**src/rtl/weight_bit_serializer_pkg.sv**
```systemverilog
// Shared definitions for the bit-serial weight transmitter: precision bounds,
// FSM encoding and the precision clamp used at word accept.
package weight_bit_serializer_pkg;

  localparam int PREC_MIN = 2;
  localparam int PREC_MAX = 8;

  typedef enum logic {
    IDLE  = 1'b0,
    SHIFT = 1'b1
  } state_t;

  // Clamps a requested precision into [lo, hi] and returns the MSB index (P-1),
  // which is what the shifter actually needs to store per word.
  function automatic logic [2:0] prec_msb(input logic [3:0] p, input int lo, input int hi);
    int c;
    c = int'(p);
    if (c < lo) c = lo;
    else if (c > hi) c = hi;
    return 3'(c - 1);
  endfunction

endpackage

```
**src/rtl/weight_bit_serializer_buffer.sv**
```systemverilog
// One-entry pending word register with a full flag; loaded while a word is
// shifting and drained into the active slot at the last-bit edge.
module serial_word_buffer
  import weight_bit_serializer_pkg::*;
#(
  parameter int ACT_WIDTH = 16,
  parameter int W_WIDTH   = 8
) (
  input  logic                 clk,
  input  logic                 rst,
  input  logic                 clear,
  input  logic                 load,
  input  logic                 drain,
  input  logic [ACT_WIDTH-1:0] d_act,
  input  logic [W_WIDTH-1:0]   d_w,
  input  logic [2:0]           d_msb,
  output logic                 full,
  output logic [ACT_WIDTH-1:0] q_act,
  output logic [W_WIDTH-1:0]   q_w,
  output logic [2:0]           q_msb
);

  always_ff @(posedge clk or negedge rst) begin
    if (!rst) begin
      full <= 1'b0;
    end else if (clear) begin
      full <= 1'b0;
    end else if (load) begin
      full <= 1'b1;
    end else if (drain) begin
      full <= 1'b0;
    end
  end

  // NOTE: the payload is qualified by full, so it needs no reset; only the flag does.
  always_ff @(posedge clk) begin
    if (load) begin
      q_act <= d_act;
      q_w   <= d_w;
      q_msb <= d_msb;
    end
  end

endmodule

```
**src/rtl/weight_bit_serializer.sv**
```systemverilog
// Bit-serial weight transmitter: accepts {FP16 activation, INT weight} words and
// emits the weight MSB-first, one bit per cycle, with gapless back-to-back words.
module weight_bit_serializer
  import weight_bit_serializer_pkg::*;
#(
  parameter int ACT_WIDTH     = 16,
  parameter int MAX_PRECISION = PREC_MAX,
  parameter int MIN_PRECISION = PREC_MIN
) (
  input  logic                     clk,
  input  logic                     rst,
  input  logic                     clear,
  input  logic [3:0]               precision,
  input  logic                     in_valid,
  output logic                     in_ready,
  input  logic [ACT_WIDTH-1:0]     in_act,
  input  logic [MAX_PRECISION-1:0] in_w,
  output logic [ACT_WIDTH-1:0]     act,
  output logic                     w,
  output logic                     valid,
  output logic                     first,
  output logic                     last,
  output logic [2:0]               bit_idx
);

  state_t                   state, state_next;
  logic [2:0]               bit_idx_next;
  logic [ACT_WIDTH-1:0]     active_act;
  logic [MAX_PRECISION-1:0] active_w;
  logic [2:0]               active_msb;
  logic [2:0]               in_msb;

  logic                     pend_full, pend_load, pend_drain;
  logic [ACT_WIDTH-1:0]     pend_act;
  logic [MAX_PRECISION-1:0] pend_w;
  logic [2:0]               pend_msb;

  logic accept, at_last, load_in, load_pend;

  assign in_msb   = prec_msb(precision, MIN_PRECISION, MAX_PRECISION);
  assign in_ready = !pend_full;
  assign accept   = in_valid && in_ready && !clear;
  assign at_last  = (state == SHIFT) && (bit_idx == active_msb);

  serial_word_buffer #(
    .ACT_WIDTH(ACT_WIDTH),
    .W_WIDTH  (MAX_PRECISION)
  ) u_pending (
    .clk   (clk),
    .rst   (rst),
    .clear (clear),
    .load  (pend_load),
    .drain (pend_drain),
    .d_act (in_act),
    .d_w   (in_w),
    .d_msb (in_msb),
    .full  (pend_full),
    .q_act (pend_act),
    .q_w   (pend_w),
    .q_msb (pend_msb)
  );

  // NOTE: every always_comb output gets a default first, so no path can infer a latch.
  always_comb begin
    state_next   = state;
    bit_idx_next = bit_idx;
    load_in      = 1'b0;
    load_pend    = 1'b0;
    pend_load    = 1'b0;
    pend_drain   = 1'b0;
    if (clear) begin
      state_next   = IDLE;
      bit_idx_next = '0;
    end else begin
      case (state)
        IDLE: begin
          if (accept) begin
            load_in      = 1'b1;
            state_next   = SHIFT;
            bit_idx_next = '0;
          end
        end
        SHIFT: begin
          if (at_last) begin
            // Refill from pending first, else bypass a word arriving this edge.
            bit_idx_next = '0;
            if (pend_full) begin
              load_pend  = 1'b1;
              pend_drain = 1'b1;
            end else if (accept) begin
              load_in = 1'b1;
            end else begin
              state_next = IDLE;
            end
          end else begin
            bit_idx_next = bit_idx + 3'd1;
            pend_load    = accept;
          end
        end
        default: state_next = IDLE;
      endcase
    end
  end

  // NOTE: sequential state uses non-blocking assignments so all registers update together.
  always_ff @(posedge clk or negedge rst) begin
    if (!rst) begin
      state      <= IDLE;
      bit_idx    <= '0;
      active_act <= '0;
      active_w   <= '0;
      active_msb <= '0;
    end else begin
      state   <= state_next;
      bit_idx <= bit_idx_next;
      if (load_in) begin
        active_act <= in_act;
        active_w   <= in_w;
        active_msb <= in_msb;
      end else if (load_pend) begin
        active_act <= pend_act;
        active_w   <= pend_w;
        active_msb <= pend_msb;
      end
    end
  end

  assign valid = (state == SHIFT);
  assign first = valid && (bit_idx == 3'd0);
  assign last  = at_last;
  assign w     = valid && active_w[active_msb - bit_idx];
  assign act   = active_act;

endmodule

```
**config.mk**
```make
export PLATFORM = ihp-sg13g2
export DESIGN_NAME = weight_bit_serializer
export DESIGN_NICKNAME = d
export VERILOG_FILES = /design/src/rtl/weight_bit_serializer_pkg.sv /design/src/rtl/weight_bit_serializer_buffer.sv /design/src/rtl/weight_bit_serializer.sv
export SDC_FILE = /design/constraint.sdc
export NUM_CORES = 1
export LEC_CHECK = 0
export BUFFER_PORTS_ARGS = -buffer_cell sg13g2_buf_4
export CORE_MARGIN = 35
export CORE_UTILIZATION = 40
export DETAILED_ROUTE_END_ITERATION = 16
export SLEW_MARGIN = 20
export SYNTH_ARGS = -nofsm -noshare
export SYNTH_HDL_FRONTEND = slang
export SYNTH_SLANG_ARGS = --single-unit
```
**constraint.sdc**
```tcl
create_clock -name clk -period 1.3 [get_ports clk]
set_input_delay 0.195 -clock clk [delete_from_list [all_inputs] [get_ports clk]]
set_output_delay 0.195 -clock clk [all_outputs]
set_load 0.05 [all_outputs]
```
==> out/metrics.cfg, run 1 <==
[global_route]
grt_overflow_total=0
antenna_found_initial=0
grt_max_degree=17
grt_pass1_vias=2026
grt_pass1_wl_microns=14100
grtUsageTotal_pct=3.94

[detailed_routing]
drt-initial-drc-count=45
wl_metal2_microns=5030
wl_per_cell_microns=27.9
firstDrtPassIters=4
drcViolationCount=0
wirelength_microns=9230
vias_per_cell=5.37
ant_nets=0
dr_wl_metal4_microns=63
highest_layer=Metal4
wl_metal3_microns=4140
num_vias=1778

[outcome]
status=complete, but fails checks
violations=max-fanout violations, negative setup slack

[timing]
fmax_mhz=659
min_period_ns=1.52
drv_fanout=1
worstMarginPinSlew_ns=0.209
setup_viol=1
drv_slew=0
hold_viol_final=0
setup_slack_ns=-0.218
rsz0062_at_grt=true
finalCritPeriodShare_pct=117
slew_headroom_pct=91.7
tns_ns=-0.218
hold_ws_ns=0.0550
fin_worst_skew_ns=0.00615

[synthesis]
synth_cell_types=24
synthCells=204
yosys-top-cells-area=dfrbpq_1, mux2_1, mux2_2
synth.top_cell.area_share_pct=56.9
syn_avg_cell_area_sq_um=24.9
yosysTopAreaCell=dfrbpq_1
synth_warnings=1
ys_seq_area_share_pct=56.9
netlist_area_sq_um=5080
synth-seq-cells=59

[worst_setup_path]
end_kind=output pin
path_max_fanout=2
worstSetupStartpointType=flip-flop
critPathRequiredTime_ns=1.11
critical_path_class=reg2out
arrival_ns=1.32
reg2reg_slack_ns=0.09

[finish]
regArea_sq_um=2900
n_fill_cell=663
final_cell_area_sq_um=6700
syn2layout_area_growth_pct=31.8
stdcell_count=331
diodes=0
fin_nets=360
multi_input_area_sq_um=2010
drive_gt1_share_pct=30.8

[place]
dp_cells=304
dpl.hpwl_microns=7300
port-buffer-count=55
finalWeightedCongestion=0.497
place_area_sq_um=6190

[floorplanning]
nWellTaps=0
pin_count=56
dieHeight_microns=183
design.die.area_sq_um=33400
start_util_pct=41.3
dieWidth_microns=183
coreArea_sq_um=12300
std_cell_rows=29

[power_and_ir_drop]
total_power_mw=7.49
p_leak_nw=402
ir_drop_mv=6.67
p_per_area_nw_per_um2=1120

[cts]
htreeDepth=4
clock_sinks=59
clockRootBuffer=buf_4
clk_pin_slew_ns=0.03
clk_latency_ns=0.33
cts_tree=done
clock_path_buffers=2
cts_buffers=17

[min_path]
hold_class=in2reg

[flow_run]
max_cap_viol_count=0

final cells by class:
class	instances	share of cell area, %
repair buffers	89	17.4
inverters	2	0.162
clock buffers	17	5.85
tie cells	27	2.92
flip-flops and latches	59	43.2
clock inverters	5	0.406
multi-input cells	132	30.0
flip-flops by register name, indices dropped and copies added (netlist names):
signal / count
act: 16
active_msb: 3
bit_idx: 3
active_w: 8
u_pending.q_w: 8
u_pending.q_msb: 3
valid: 1
u_pending.full: 1
u_pending.q_act: 16
layer usage:
| metal | GRT usage, % | vias up |
|---|---|---|
| Metal1 | - | 998 |
| Metal2 | 9.50 | 768 |
| Metal3 | 6.57 | 12 |
| Metal4 | 0 | 0 |
| Metal5 | 0 | - |
power breakdown:
part	total (mW)	switching, mW	internal (mW)
clock network	1.46	0.526	0.937
registers	3.87	0.277	3.60
logic	2.16	0.943	1.22
through the flow:
step | worst slack [ns] | utilization (%)
5_1_grt | -0.298 | 54.4
4_1_cts | -0.228 | 54.0
2_1_floorplan | -0.112 | -
3_5_place_dp | -0.00755 | 50.2
6_report | -0.218 | 54.4
3_3_place_gp | 0.00327 | 50.2
cells by family (layout without fill, tap and decap cells):
logic type	Yosys count	in the layout	synth area share (%)
compound gates	17	17	3.14
xor+xnor	6	6	1.71
buf+inv	12	113	3.60
flops	59	59	56.9
mux	80	80	29.6
other cells	1	27	0.143
simple gates	29	29	4.96
path summary, 6_finish.rpt:
| kind | from | end | cells after the start |
|---|---|---|---|
| setup / recovery | active_msb[0] | w | 7 |
| hold / removal | in_w[3] | u_pending.q_w[3] | 2 |
| setup reg to reg | active_msb[2] | act[1] | 7 |
| hold reg to reg | u_pending.q_msb[1] | u_pending.q_msb[1] | 2 |
| max in group asynchronous | rst | active_w[2] | 2 |
| min in group asynchronous | rst | active_w[0] | 1 |
placed cells by master (no fill, tap or decap), drive strengths merged, types with 5 or more instances in the layout:
| master | count |
|---|---|
| dfrbpq | 59 |
| xnor2 | 6 |
| nor2b | 6 |
| nand2b | 5 |
| nand2 | 5 |
| buf | 105 |
| a21oi | 8 |
| inv | 7 |
| nor2 | 7 |
| mux2 | 78 |
| tiehi | 27 |
| o21ai | 7 |
cells in the mapped netlist, drive strengths merged:
cell type	instances
o21ai	7
a21oi	8
a21o	1
and2	2
buf	10
nor2	7
a22oi	1
xnor2	6
inv	2
mux2	78
tiehi	1
nand3	2
nor3	1
nand2	5
nor2b	6
nor4	1
nand2b	5
mux4	2
dfrbpq	59
what timing repair did:
item / 4_1_cts / 5_1_grt
endpoints found under the setup margin: 4 / 26
setup buffers: 2 / 2
gates resized for setup: 7 / 4
endpoints found under the hold margin: 0 / 3
hold buffers: 0 / 1
pin swaps: 5 / 1
worst max-delay path, cell delays in order (launching register included):
cell and delay, ns:
dfrbpq_1 0.18, buf_2 0.08, nand2b_2 0.11, xnor2_1 0.14, mux4_1 0.17, mux2_1 0.12
and2_1 0.09, buf_8 0.09
No activity file was read; power rests on OpenSTA's default activity.
==> inputs of run 2 (changes only) <==
--- a/config.mk
+++ b/config.mk
@@ -7,8 +7,9 @@
 export LEC_CHECK = 0
 export BUFFER_PORTS_ARGS = -buffer_cell sg13g2_buf_4
 export CORE_MARGIN = 35
-export CORE_UTILIZATION = 40
+export CORE_UTILIZATION = 50
 export DETAILED_ROUTE_END_ITERATION = 16
+export PLACE_DENSITY = 0.78
 export SLEW_MARGIN = 20
 export SYNTH_ARGS = -nofsm -noshare
 export SYNTH_HDL_FRONTEND = slang
==> run 2 against run 1 <==
The run still ends with max-fanout violations, negative setup slack unresolved. Die area shrank 13%. Fmax grew 2.5%. Critical path type unchanged. Combinational power grew 3%. Sequential share of layout area shrank 1.3 points. Largest power group unchanged. Cell count grew 5.4%. Routed wire length grew 1.9%. Worst hold slack gained 0.0065 ns. Design area grew 3.1%. Non-clock buffer count grew 8.
==> out/metrics.cfg, run 2 (synthesized netlist as in run 1, its figures left out) <==
[outcome]
status=complete, but fails checks
violations=max-fanout violations, negative setup slack

[global_route]
grt_pass1_vias=2080
grt_pass1_wl_microns=14000
antenna_found_initial=0
grt_overflow_total=0
grt_max_degree=17
grtUsageTotal_pct=4.46

[floorplanning]
dieWidth_microns=171
std_cell_rows=25
design.die.area_sq_um=29200
coreArea_sq_um=9480
pin_count=56
start_util_pct=53.6
nWellTaps=0
dieHeight_microns=171

[detailed_routing]
drcViolationCount=0
firstDrtPassIters=4
vias_per_cell=5.41
drt-initial-drc-count=120
num_vias=1889
ant_nets=0
wirelength_microns=9400
wl_per_cell_microns=26.9

[worst_setup_path]
path_max_fanout=8
slowest_stage=dfrbpq_2
critPathTopFamily=buffers and inverters
end_kind=output pin
worstSetupStartpointType=flip-flop
cp_slowest_stage_delay_ns=0.19
cp_num_buf_inv=2
critPathRequiredTime_ns=1.11
critical_path_class=reg2out
worstPathCellList=buf_2 > nand2b_1 > a21oi_1 > xnor2_1 > mux2_1 > and2_2 > buf_8
arrival_ns=1.29

[timing]
min_period_ns=1.48
hold_viol_final=0
finalCritPeriodShare_pct=114
fmax_mhz=675
worstMarginPinSlew_ns=0.238
rsz0062_at_grt=true
setup_viol=1
slew_headroom_pct=90.5
drv_fanout=1
fin_worst_skew_ns=0.00545
tns_ns=-0.181
drv_slew=0
setup_slack_ns=-0.181

[place]
dpl.hpwl_microns=7350
pre_cts_slack_ns=0.0577
finalWeightedCongestion=0.515
port-buffer-count=55
place_area_sq_um=6210

[cts]
clk_pin_slew_ns=0.03
clk_latency_ns=0.33
clockRootBuffer=buf_4
clock_sinks=59
cts_tree=done
cts_buffers=17
htreeDepth=4
clock_path_buffers=2

[finish]
drive_gt1_share_pct=30.7
syn2layout_area_growth_pct=35.8
diodes=0
final_common_cell=mux2_1
layout_common_cells=mux2_1, buf_4, dfrbpq_1
fin_nets=368
final_cell_area_sq_um=6910

[power_and_ir_drop]
p_leak_nw=227
total_power_mw=7.67
p_per_area_nw_per_um2=1110
ir_drop_mv=6.76

[min_path]
hold_class=in2reg

[flow_run]
max_cap_viol_count=0

[run 2: area by class of cell]
cell class | count | area (sq um)
Sequential cell | 59 | 2900
Fill cell | 393 | 2570
Multi-Input combinational cell | 132 | 2010
Timing Repair Buffer | 97 | 1300
Clock buffer | 27 | 464
Tie cell | 27 | 196
Clock inverter | 5 | 27.2
Inverter | 2 | 10.9
[run 2: where the power goes]
part	switching (mW)	internal [mW]
sequential	0.284	3.60
clock	0.540	1.02
combinational	0.980	1.25
total	1.80	5.86
[run 2: layer usage]
metal   track usage, %  wire length (microns)
Metal2            10.6                   5050
Metal3            7.57                   4310
Metal4               0                     44
Metal5               0                      0
[run 2: final timing paths]
kind / start / endpoint / slack, ns / depth (start not counted)
setup / recovery: bit_idx[1] / w / -0.18 / 7
hold / removal: in_act[8] / u_pending.q_act[8] / 0.06 / 2
setup reg to reg: active_msb[0] / act[2] / 0.04 / 8
hold reg to reg: u_pending.q_msb[1] / u_pending.q_msb[1] / 0.29 / 2
max in group asynchronous: rst / act[4] / 0.91 / 2
min in group asynchronous: rst / act[13] / 0.09 / 1
[run 2: timing repair]
item,4_1_cts,5_1_grt
endpoints found under the hold margin,0,1
setup buffers,5,10
endpoints found under the setup margin,2,48
hold buffers,0,1
pin swaps,2,2
gates resized for setup,10,7
[run 2: stage by stage]
| stage | instances | hold WS (ns) | util [%] |
|---|---|---|---|
| after floorplan | 230 | 0.248 | - |
| after global placement | 302 | 0.274 | 65.5 |
| after detailed placement | 302 | 0.281 | 65.5 |
| after CTS | 339 | 0.00437 | 71.5 |
| after global routing | 349 | 0.0308 | 72.8 |
| final | 349 | 0.0615 | 72.8 |
==> inputs of run 3 (changes only) <==
--- a/config.mk
+++ b/config.mk
@@ -6,11 +6,12 @@
 export NUM_CORES = 1
 export LEC_CHECK = 0
 export BUFFER_PORTS_ARGS = -buffer_cell sg13g2_buf_4
-export CORE_MARGIN = 35
+export CORE_MARGIN = 24
 export CORE_UTILIZATION = 50
 export DETAILED_ROUTE_END_ITERATION = 16
-export PLACE_DENSITY = 0.78
+export PLACE_DENSITY = 0.77
 export SLEW_MARGIN = 20
 export SYNTH_ARGS = -nofsm -noshare
 export SYNTH_HDL_FRONTEND = slang
+export SYNTH_HIERARCHICAL = 1
 export SYNTH_SLANG_ARGS = --single-unit
==> run 3 against run 2 <==
The flow still finishes with violations (max-fanout violations, negative setup slack). First-iteration DRC count fell by 3.3%. Routed wire length up 2.2%. Worst setup slack lost 0.099 ns. Area after synthesis is 3.5% higher. Non-clock buffer count rose by 4. Critical path type unchanged. Critical endpoint unchanged. Largest cell class unchanged. Highest routed layer unchanged.
==> out/metrics.cfg, run 3 <==
[outcome]
status=complete, but fails checks
violations=max-fanout violations, negative setup slack

[worst_setup_path]
arrival_ns=1.39
worstSetupStartpointType=flip-flop
rr_endpoint=active_w[5]
critPathRequiredTime_ns=1.11
end_kind=output pin
reg2reg_slack_ns=-0.11
critPathTopFamily=XOR/XNOR gates
slowest_stage=dfrbpq_1
cp_slowest_stage_delay_ns=0.20
cp-startpoint=active_msb[1]
cp_num_cells=6
path_max_fanout=2
cp_num_buf_inv=1
worstPathCellList=xor2_1 > xor2_1 > mux4_1 > mux2_1 > and2_2 > buf_8
r2r_cells=9
crit_top_cell=xor2_1
r2r-start=active_msb[1]
critical_path_class=reg2out

[global_route]
antenna_found_initial=0
grt_pass1_vias=2134
grt_max_degree=17
grtUsageTotal_pct=5.90
grt_pass1_wl_microns=14400
grt_overflow_total=0

[timing]
tns_ns=-2.09
drv_slew=0
drv_fanout=1
hold_viol_final=0
worstMarginPinSlew_ns=0.263
fmax_mhz=633
slew_headroom_pct=89.5
rsz0062_at_grt=true
fin_worst_skew_ns=0.00563
min_period_ns=1.58
finalCritPeriodShare_pct=122
setup_slack_ns=-0.280
setup_viol=30

[power_and_ir_drop]
total_power_mw=6.09
p_per_area_nw_per_um2=864
ir_drop_mv=22.1
p_leak_nw=257

[min_path]
min_path_cells=2
hold_class=in2reg
holdCritStartpoint=in_act[12]
min_to=act[12]

[floorplanning]
start_util_pct=52.4
coreArea_sq_um=10000
pin_count=56
dieHeight_microns=151
dieWidth_microns=151
nWellTaps=0
std_cell_rows=26
design.die.area_sq_um=22700

[detailed_routing]
drt-initial-drc-count=116
num_vias=1963
firstDrtPassIters=4
wl_per_cell_microns=27.5
wl_metal3_microns=3860
ant_nets=0
drcViolationCount=0
wirelength_microns=9610
vias_per_cell=5.62
dr_wl_metal4_microns=158
wl_metal2_microns=5590

[finish]
fin_nets=369
final_common_cell=mux2_1
n_fill_cell=420
syn2layout_area_growth_pct=33.9
drive_gt1_share_pct=34.7
diodes=0
layout_common_cells=mux2_1, dfrbpq_1, buf_4

[synthesis]
yosysMostFrequentCell=mux2_1
ys_top_cells_by_count=mux2_1, dfrbpq_1, mux2_2
synth_ff_type=dfrbpq_1
yosys-top-cells-area=dfrbpq_1, mux2_1, mux2_2
synth_cell_types=26
yosysTopAreaCell=dfrbpq_1
syn_avg_cell_area_sq_um=26.1
netlist_area_sq_um=5260
ys_seq_area_share_pct=54.9
synthCells=202
synth.top_cell.area_share_pct=54.9
synth-seq-cells=59
synth_warnings=4

[cts]
clk_pin_slew_ns=0.03
clock_path_buffers=2
clockRootBuffer=buf_4
cts_tree=done
cts_buffers=17
htreeDepth=4
clock_sinks=59
clk_latency_ns=0.33

[place]
pre_cts_slack_ns=0.000922
finalWeightedCongestion=0.466
port-buffer-count=55
dpl.hpwl_microns=6890

[flow_run]
max_cap_viol_count=0

-- run 3: cell count changes after synthesis, sizes merged, moves of 4 or more --
| cell | delta |
|---|---|
| xnor2 | -4 |
| xor2 | +4 |
| nor2b | -4 |
| mux2 | +4 |
| nor2 | -5 |
| a21oi | -4 |
-- run 3: timing repair --
action	4_1_cts	5_1_grt
pin swaps	4	7
hold endpoints to repair	2	0
setup buffers	7	14
hold buffers	1	0
setup endpoints to repair	10	55
gates resized for setup	12	10
-- run 3: power by group --
part / switching, mW / internal [mW]
Combinational: 0.534 / 0.721
Sequential: 0.182 / 3.10
Clock: 0.543 / 1.01
Total: 1.26 / 4.83
-- run 3: stage by stage --
stage	hold WS [ns]	utilization (%)	instance area, sq um	instances
6_report	0.0575	70.1	7050	349
4_1_cts	0.0492	68.4	6880	336
3_3_place_gp	0.308	62.3	6260	297
2_1_floorplan	0.248	-	5460	228
3_5_place_dp	0.312	62.3	6260	297
5_1_grt	0.0264	70.1	7050	349
-- run 3: worst reg2reg max path, stage by stage, from the launching register on --
cell	delay [ns]
dfrbpq_1	0.19
xor2_1	0.14
buf_1	0.10
nor3_2	0.12
and4_1	0.18
buf_2	0.09
buf_8	0.09
buf_1	0.08
mux2_2	0.18
mux2_1	0.12
-- run 3: routing by layer --
layer   global-route usage [%]  share of wire, %  vias up
Metal1                       -                 -     1025
Metal3                    8.91                40       38
Metal4                       0               1.6        0
Metal2                    15.5                58      900
Metal5                       0                 0        -
-- run 3: worst max path at each step --
stage / endpoint / slack [ns]
global placement: u_pending/q_act[13] / 0.007
detailed placement: u_pending/q_act[14] / 0.0009
floorplan: act[0] / -0.09
finish: w / -0.28
CTS: w / -0.21
global route: w / -0.36
-- run 3: final cells by class --
type	instances	area, sq um	share of cell area [%]
Clock inverter	5	27.2	0.386
Tie cell	27	196	2.78
Sequential cell	59	2900	41.1
Multi-Input combinational cell	126	2040	28.9
Timing Repair Buffer	101	1400	19.9
Inverter	5	29.0	0.412
Clock buffer	26	457	6.49
-- run 3: cells by family after synthesis --
logic type	synth area share (%)
compound gates	2.48
xor+xnor	1.65
buf+inv	6.51
flops	54.9
mux	30.3
other cells	0.138
simple gates	4.03
